==> config.mk <==
export PLATFORM = ihp-sg13g2
export DESIGN_NAME = csi2tx_ahb_resp_mux
export DESIGN_NICKNAME = d
export VERILOG_FILES = /design/src/rtl/csi2tx_ahb_resp_mux.sv
export SDC_FILE = /design/constraint.sdc
export NUM_CORES = 1
export LEC_CHECK = 0
export ABC_AREA = 1
export BUFFER_PORTS_ARGS = -buffer_cell sg13g2_buf_2
export CAP_MARGIN = 10
export CELL_PAD_IN_SITES_DETAIL_PLACEMENT = 0
export CELL_PAD_IN_SITES_GLOBAL_PLACEMENT = 2
export CORE_UTILIZATION = 11
export CTS_BUF_LIST = sg13g2_buf_8 sg13g2_buf_16
export DETAILED_ROUTE_END_ITERATION = 8
export PLACE_DENSITY_LB_ADDON = 0.25
export SYNTH_ARGS = -nofsm -noshare
export SYNTH_HDL_FRONTEND = slang
export SYNTH_SLANG_ARGS = --single-unit
==> constraint.sdc <==
create_clock -name hclk -period 1 [get_ports hclk]
set_clock_uncertainty 0.2 [all_clocks]
set_input_delay 0.15 -clock hclk [delete_from_list [all_inputs] [get_ports hclk]]
set_output_delay 0.15 -clock hclk [all_outputs]
set_load 0.02 [all_outputs]
==> src/rtl/csi2tx_ahb_resp_mux.sv <==
// rtl/csi2tx_ahb_resp_mux.sv - AHB data-phase response mux for three slaves; CSI2TX_AHB_DEFAULT_SLAVE_EN swaps slave 3 for an internal error-returning default slave
module csi2tx_ahb_resp_mux (
  input  logic        hclk,
  input  logic        hresetn,
  input  logic        hsel1,
  input  logic        hsel2,
  input  logic        hsel3,
  input  logic [1:0]  htrans,
  input  logic [31:0] hrdata_s1,
  input  logic [31:0] hrdata_s2,
  input  logic [31:0] hrdata_s3,
  input  logic        hreadyout_s1,
  input  logic        hreadyout_s2,
  input  logic        hreadyout_s3,
  input  logic [1:0]  hresp_s1,
  input  logic [1:0]  hresp_s2,
  input  logic [1:0]  hresp_s3,
  output logic [31:0] hrdata,
  output logic        hready,
  output logic [1:0]  hresp
);

  // One-hot data-phase select codes; 000 means no slave owns the data phase.
  localparam logic [2:0] SEL_NONE = 3'b000;
  localparam logic [2:0] SEL_S1   = 3'b001;
  localparam logic [2:0] SEL_S2   = 3'b010;
  localparam logic [2:0] SEL_S3   = 3'b100;

  localparam logic [1:0] RESP_OKAY  = 2'b00;
  localparam logic [1:0] RESP_ERROR = 2'b01;

  logic [2:0]  sel_q;
  logic [2:0]  sel_d;

  // Response seen on the slave-3 leg: either the external slave or the default slave.
  logic [31:0] s3_rdata;
  logic        s3_ready;
  logic [1:0]  s3_resp;

  // Address-phase priority encode: hsel2 beats hsel1 beats hsel3.
  always_comb begin
    sel_d = SEL_NONE;
    if (hsel2) begin
      sel_d = SEL_S2;
    end else if (hsel1) begin
      sel_d = SEL_S1;
    end else if (hsel3) begin
      sel_d = SEL_S3;
    end
  end

  // Data-phase owner advances only on hready edges; a wait state holds the owner.
  always_ff @(posedge hclk or negedge hresetn) begin
    if (!hresetn) begin
      sel_q <= SEL_NONE;
    end else if (hready) begin
      sel_q <= sel_d;
    end
  end

`ifdef CSI2TX_AHB_DEFAULT_SLAVE_EN
  // Default slave answers every NONSEQ/SEQ with the two-cycle AHB ERROR response.
  localparam logic [1:0] DS_IDLE = 2'b00;
  localparam logic [1:0] DS_ERR1 = 2'b01;
  localparam logic [1:0] DS_ERR2 = 2'b10;

  logic [1:0] ds_state_q;
  logic [1:0] ds_state_d;
  logic       ds_start;

  // The external slave-3 port is dead in this build, and only htrans[1] matters.
  logic unused_s3;
  assign unused_s3 = ^{hrdata_s3, hreadyout_s3, hresp_s3, htrans[0]};

  // IDLE/BUSY transfers still select the default slave but never start an error.
  assign ds_start = hready && (sel_d == SEL_S3) && htrans[1];

  // Next-state logic: a newly accepted active transfer always restarts the error.
  always_comb begin
    ds_state_d = DS_IDLE;
    if (ds_start) begin
      ds_state_d = DS_ERR1;
    end else begin
      case (ds_state_q)
        DS_ERR1: ds_state_d = DS_ERR2;
        DS_ERR2: ds_state_d = DS_IDLE;
        default: ds_state_d = DS_IDLE;
      endcase
    end
  end

  // Default-slave state register.
  always_ff @(posedge hclk or negedge hresetn) begin
    if (!hresetn) begin
      ds_state_q <= DS_IDLE;
    end else begin
      ds_state_q <= ds_state_d;
    end
  end

  // ERR1 stalls with ERROR, ERR2 completes with ERROR, idle is a zero-wait OKAY.
  always_comb begin
    s3_rdata = 32'h0;
    s3_ready = 1'b1;
    s3_resp  = RESP_OKAY;
    case (ds_state_q)
      DS_ERR1: begin
        s3_ready = 1'b0;
        s3_resp  = RESP_ERROR;
      end
      DS_ERR2: begin
        s3_ready = 1'b1;
        s3_resp  = RESP_ERROR;
      end
      default: begin
        s3_ready = 1'b1;
        s3_resp  = RESP_OKAY;
      end
    endcase
  end
`else
  // Without the default slave the transfer type has no effect on routing.
  logic unused_htrans;
  assign unused_htrans = ^htrans;

  // Slave-3 leg is a straight pass-through of the external slave.
  always_comb begin
    s3_rdata = hrdata_s3;
    s3_ready = hreadyout_s3;
    s3_resp  = hresp_s3;
  end
`endif

  // Zero-latency output mux; an unowned data phase reads as a ready OKAY with zero data.
  always_comb begin
    hrdata = 32'h0;
    hready = 1'b1;
    hresp  = RESP_OKAY;
    case (sel_q)
      SEL_S1: begin
        hrdata = hrdata_s1;
        hready = hreadyout_s1;
        hresp  = hresp_s1;
      end
      SEL_S2: begin
        hrdata = hrdata_s2;
        hready = hreadyout_s2;
        hresp  = hresp_s2;
      end
      SEL_S3: begin
        hrdata = s3_rdata;
        hready = s3_ready;
        hresp  = s3_resp;
      end
      default: begin
        hrdata = 32'h0;
        hready = 1'b1;
        hresp  = RESP_OKAY;
      end
    endcase
  end

endmodule

* Word-level counts from Yosys, hierarchy flattened
Index checks and enable logic that the tools add are counted. W data, S select, Z words.
Cells by class: equal/unequal tests 3, multiplexer cells 6
Operators with widths (number):
- $pmux W32 S3 | 1
- $mux W3 | 3
- $pmux W2 S3 | 1
- $eq A3 B1 Y1 const B | 1
- $eq A3 B2 Y1 const B | 1
- $eq A3 B3 Y1 const B | 1
- $pmux W1 S3 | 1
Storage, ports and cells: input bits 112, output and inout port bits 35, word-level logic and storage cells 10, bits in registers 3

* Depth between registers and ports, before layout
Gate-level depths: netlist (run 1).
depth after elaboration 3, mapped depth 8, depth with buffers taken out 8

* Least setup slack after synthesis (run 1)
No wires, ideal clock.
path type flip-flop to flip-flop, start reg sel_q[2], end reg sel_q[0], arrival time 0.759 ns, required time 0.679 ns, slack -0.080 ns, library setup time 0.121 ns, clock period less this slack 1.080 ns, stages on the path, launching flop included 7, cell sequence dfrbpq_1 > inv_2 > nand3_1 > nand3_1 > nand3_1 > nand2_1 > nand2_1
Between the ends: cells in the longest elaborated chain, start to end 2
Ends and longest elaborated chain:
- start, declared | RTL line 32 | logic [2:0] sel_q;
- start signal, assigned | RTL line 57 | sel_q <= sel_d;
- $eq A3 B3 Y1 (tied with other cells) | RTL line 139 | case (sel_q)
- $pmux W1 S3 (*) | RTL line 139
- net hready | RTL line 19 | output logic hready,
Mark *: on every way through the listed nets, which the timed path passes. The rest lies on a longest branch. A chain may end at the register's enable or synchronous reset.

* Worst setup path in the final report (run 1)
start reg sel_q[0], end out hrdata[11]
Between the ends: cells in the longest elaborated chain, start to end 2
Ends and longest elaborated chain:
- $eq A3 B3 Y1 (tied with other cells) | RTL line 139
- $pmux W32 S3 (*) | RTL line 139
- end, declared | RTL line 18 | output logic [31:0] hrdata,
Every way passes the cells marked *; elsewhere a longest branch is shown, timed or not.

==> results of run 1 <==
cell type report:
cell class | instances | area [um^2] | area share, %
Clock buffer | 3 | 70.8 | 1.91
Timing Repair Buffer | 184 | 1960 | 52.9
Inverter | 8 | 61.7 | 1.67
Multi-Input combinational cell | 161 | 1450 | 39.2
Clock inverter | 1 | 5.44 | 0.147
Sequential cell | 3 | 152 | 4.12
repair_timing:
item,in CTS,in global routing
pin swaps,7,14
hold buffers,0,0
endpoints found under the setup margin,38,38
resized for setup,43,17
setup buffers,8,3
logic make-up after synthesis:
family	Yosys count	synth area share [%]
and+or+nand+nor	161	81.8
DFF	3	9.59
buffers and inverters	17	8.64
worst max-delay path, stage by stage, from the launching register on:
cell,delay (ns)
dfrbpq_2,0.20
inv_2,0.03
nand3_1,0.10
inv_2,0.08
buf_8,0.10
buf_16,0.08
nand2_1,0.04
nand3_1,0.04
buf_2,0.11
worst paths after layout:
path | from | to | cells after the start
min | hresetn | sel_q[0] | 1
min reg2reg | sel_q[2] | sel_q[2] | 3
min in group hclk | hsel2 | sel_q[1] | 3
max | sel_q[0] | hrdata[11] | 8
max reg2reg | sel_q[1] | sel_q[1] | 10
max in group asynchronous | hresetn | sel_q[1] | 1
routing by layer:
metal	routed length, um	GRT usage (%)	vias to the layer above
Metal2	4970	12.0	693
Metal4	39	0	0
Metal5	0	0	-
Metal1	-	-	932
Metal3	3730	7.69	10
power by group through the flow:
stage / logic, mW / clock network (mW) / registers, mW
3_5_place_dp: 2.57 / 0 / 0.273
2_1_floorplan: 1.31 / 0 / 0.269
6_report: 3.07 / 0.280 / 0.275
3_3_place_gp: 2.59 / 0 / 0.270
4_1_cts: 2.91 / 0.284 / 0.274
5_1_grt: 3.35 / 0.298 / 0.281
layout by cell type (no fill, tap or decap), types with 3 or more instances in the layout:
cell / Yosys / routed
buf_2: 9 / 150
buf_16: 0 / 5
inv_2: 4 / 4
nand3_1: 42 / 42
nand2_2: 1 / 53
nand2_1: 112 / 60
buf_8: 0 / 12
buf_1: 0 / 18
dfrbpq_2: 0 / 3
inv_1: 4 / 3
==> results_dict.tcl, run 1 <==
set metrics [dict create \
    netSwitchingFraction_pct 44.9 \
    p_int_mw 2.00 \
    nNetsFinal 473 \
    die_x_um 153 \
    fin_hold_ws_ns 0.0176 \
    grt_first_pass_wirelength_mm 12.5 \
    p_clk_share_pct 7.7 \
    synth_seq_area_share_pct 9.59 \
    ir_drop_v 0.0166 \
    timing.final.ws_setup_ns -0.259 \
    endpoint_kind "output pin" \
    grt_max_degree 9 \
    cts_max_level 1 \
    path_max_fanout 8 \
    cts_tree "done" \
    syn_area_per_cell_um2 8.47 \
    num_vias 1635 \
    dpl.hpwl_mm 7.70 \
    rsz0062_at_grt "yes" \
    synthesis.instances 181 \
    cp-start-kind "flop" \
    viasPerCell 4.54 \
    slew_headroom_pct 93.9 \
    clock-sinks 3 \
    synth_common_cells "112 x nand2_1, 42 x nand3_1, 9 x buf_2, 4 x inv_1, 4 x inv_2" \
    power.total_mw 3.63 \
    synth_cell_types 10 \
    start_util_pct 11.5 \
    die_y_um 153 \
    clk_pin_slew_ns 0.02 \
    power.leakage_nw 623 \
    design.core.area_mm2 0.0133 \
    ctsRootBufferMaster "buf_8" \
    tightest_slew_ns 0.154 \
    diodes 0 \
    synth_top_area_cell "nand2_1" \
    cts_buffers 3 \
    portBuffers 144 \
    synth_seq_cells 3 \
    grt_overflow 0 \
    dpl.cell_count 348 \
    cp_data_required_time_ns 0.65 \
    setup_viol 38 \
    fin_setup_tns_ns -8.40 \
    well_tap_count 0 \
    synth.net_count 293 \
    fmax_mhz 795 \
    maxSlewViolCount 0 \
    netlist.area_leader.share_pct 53.0 \
    clkLatencyLatePin_ns 0.12 \
    min_period_over_period_pct 126 \
    placed_cell_area_mm2 0.00320 \
    violations "setup timing" \
    dp_slack_ns -0.177 \
    std_cell_rows 30 \
    yosysMostFrequentCell "nand2_1" \
    final_layout_size_suffix_gt1_share_pct 65.0 \
    first_global_vias 1745 \
    fill_cells 1002 \
    top_register "sel_q" \
    final_cells 360 \
    groute.usage.overall_pct 4.81 \
    arrival_ns 0.91 \
    drt_iter0_markers 30 \
    grt_antenna_before_repair 0 \
    wirelength_mm 8.74 \
    gp_congestion 0.567 \
    drt-pass1-iter-count 4 \
    status "finished with violations" \
    syn2layout_area_growth_pct 142 \
    fanout_violations 0 \
    final_cell_area_mm2 0.00370 \
    synth-main-ff-cell "dfrbpq_1" \
    ant_nets 0 \
    crit_type "reg2out" \
    finalHoldViolCount 0 \
    synthTopCellsByArea "nand2_1 53%, nand3_1 25%, dfrbpq_1 9.6%, buf_2 5.3%, inv_2 1.9%" \
    largestRegisters "sel_q x3" \
    die_area_mm2 0.0234 \
    largest_register_ffs 3 \
    drc 0 \
    fin_crit_ns 1.26 \
    ys_warn_count 1 \
    cts_max_path_buffers 2 \
    synth_area_mm2 0.00153 \
    final_util_pct 27.8 \
    switching_power_mw 1.63 \
    wl_per_cell_um 24.3 \
    pwr-share-seq_pct 7.6 \
    pwr-share-comb_pct 84.7 \
    p_per_area_mw_per_mm2 979 \
    max-cap-violations 0 \
    reg2reg_slack_ns -0.13 \
    ios 147 \
    hold_class "in2async" \
]
No activity file was read; power rests on OpenSTA's default activity.
==> run 2: changes to the inputs <==
Settings changed: ABC_CLOCK_PERIOD_IN_PS from default to 1000, CORE_ASPECT_RATIO from default to 1.5.
==> run 2 against run 1 <==
  * The flow still finishes with violations (setup timing)
  * Die area up 0.72%
  * Core utilization down 0.71 points
  * Register-to-register slack worse by 0.04 ns
  * Combinational power down 3%
  * Flip-flop and latch count unchanged
  * Sequential share of layout area up 0.080 points
  * Fmax up 0.31%
  * Global-route usage up 0.24 points
  * Final area down 1.9%
  * First-iteration DRC count up 73%
  * Clock power up 3%
  * Critical path type unchanged
  * Largest cell class unchanged
  * Highest routed layer unchanged
==> results_dict.tcl, run 2 (same netlist as run 1, synthesis figures left out) <==
set metrics [dict create \
    syn2layout_area_growth_pct 137 \
    ir_drop_v 0.0163 \
    final_cells 357 \
    final_layout_size_suffix_gt1_share_pct 65.3 \
    setup_viol 38 \
    die_y_um 180 \
    gp_congestion 0.532 \
    path_max_fanout 7 \
    endpoint_kind "output pin" \
    well_tap_count 0 \
    min_period_over_period_pct 125 \
    timing.final.ws_setup_ns -0.255 \
    slew_headroom_pct 94.5 \
    portBuffers 144 \
    p_per_area_mw_per_mm2 976 \
    viasPerCell 4.39 \
    drt-pass1-iter-count 4 \
    grt_first_pass_wirelength_mm 12.5 \
    nNetsFinal 470 \
    ctsRootBufferMaster "buf_8" \
    arrival_ns 0.90 \
    startpoint "sel_q[1]" \
    critPathTopFamily "buffers and inverters" \
    die_x_um 131 \
    cts_max_level 1 \
    layout_commonest_cell "buf_2" \
    status "finished with violations" \
    groute.usage.overall_pct 5.04 \
    wl_per_cell_um 25.0 \
    layout_common_cells "149 x buf_2, 58 x nand2_1, 55 x nand2_2, 42 x nand3_1, 18 x buf_1" \
    wirelength_mm 8.93 \
    fmax_mhz 797 \
    ant_nets 0 \
    start_util_pct 11.4 \
    std_cell_rows 37 \
    dpl.cell_count 346 \
    design.core.area_mm2 0.0134 \
    crit_path_cell_trace "inv_2 -> nand3_1 -> inv_4 -> buf_2 -> nand2_1 -> nand3_1 -> buf_2" \
    hold_class "in2async" \
    maxSlewViolCount 0 \
    largestRegisters "sel_q x3" \
    clkLatencyLatePin_ns 0.12 \
    path_buf_inv 4 \
    grt_overflow 0 \
    cts_buffers 3 \
    fanout_violations 0 \
    rsz0062_at_grt "yes" \
    clock-sinks 3 \
    fill_cells 1004 \
    largest_register_ffs 3 \
    worstReg2RegStart "sel_q[1]" \
    violations "setup timing" \
    clk_pin_slew_ns 0.02 \
    finalHoldViolCount 0 \
    diodes 0 \
    cts_tree "done" \
    cp_slowest_cell "dfrbpq_2" \
    power.leakage_nw 631 \
    die_area_mm2 0.0236 \
    fin_crit_ns 1.25 \
    ios 147 \
    drt_iter0_markers 52 \
    dp_slack_ns -0.188 \
    tightest_slew_ns 0.139 \
    top_register "sel_q" \
    grt_antenna_before_repair 0 \
    max-cap-violations 0 \
    cp_data_required_time_ns 0.65 \
    critPathMaxStageDelay_ns 0.19 \
    first_global_vias 1725 \
    crit_type "reg2out" \
    fin_hold_ws_ns 0.00998 \
    num_vias 1567 \
    cts_max_path_buffers 2 \
    grt_max_degree 9 \
    drc 0 \
    cp-start-kind "flop" \
    dpl.hpwl_mm 7.93 \
]
==> run 2: worst paths after layout <==
| path | end | slack, ns | cells after the start |
|---|---|---|---|
| worst min register to register | sel_q[0] | 0.19 | 3 |
| min in group hclk | sel_q[1] | 0.02 | 3 |
| worst min-delay path | sel_q[1] | 0.01 | 1 |
| max in group asynchronous | sel_q[0] | 0.57 | 1 |
| worst max-delay path | hrdata[26] | -0.25 | 7 |
| worst max register to register | sel_q[0] | -0.17 | 8 |
==> run 2: worst reg2reg max path: stages (launching register included) <==
cell and delay, ns:
dfrbpq_2 0.19, inv_2 0.03, nand3_1 0.13, buf_1 0.12
nand3_1 0.05, nand3_1 0.12, buf_2 0.12, nand2_1 0.04
nand2_1 0.05
==> run 2: power by group <==
group | switching [mW] | internal (mW)
logic | 1.54 | 1.44
clock network | 0.0642 | 0.222
registers | 0.0311 | 0.241
total | 1.64 | 1.91
==> run 2: layout make-up <==
type	count	area (um^2)	share of cell area (%)
inverters	8	61.7	1.70
multi-input cells	161	1460	40.2
flip-flops and latches	3	152	4.20
clock buffers	3	70.8	1.95
repair buffers	181	1880	51.8
clock inverters	1	5.44	0.150
==> run 2: metrics by stage <==
step | total power, mW | TNS, ns | cell area (um^2) | utilization [%]
after floorplan | 1.58 | -1.67 | 1650 | -
after global placement | 2.81 | -5.70 | 3180 | 23.7
after detailed placement | 2.79 | -5.64 | 3180 | 23.7
after CTS | 3.57 | -9.35 | 3610 | 26.9
after global routing | 3.83 | -12.04 | 3630 | 27.1
final | 3.55 | -8.74 | 3630 | 27.1
==> run 2: layer usage <==
layer	up-vias	wire [um]	global-route usage, %
Metal5	-	0	0
Metal2	622	5440	14.5
Metal1	927	-	-
Metal3	18	3300	6.83
Metal4	0	191	0
==> run 2: timing repair <==
item,in CTS,in global routing
pin swaps,12,11
setup buffers,10,0
setup endpoints to repair,38,38
hold buffers,0,0
resized for setup,49,12
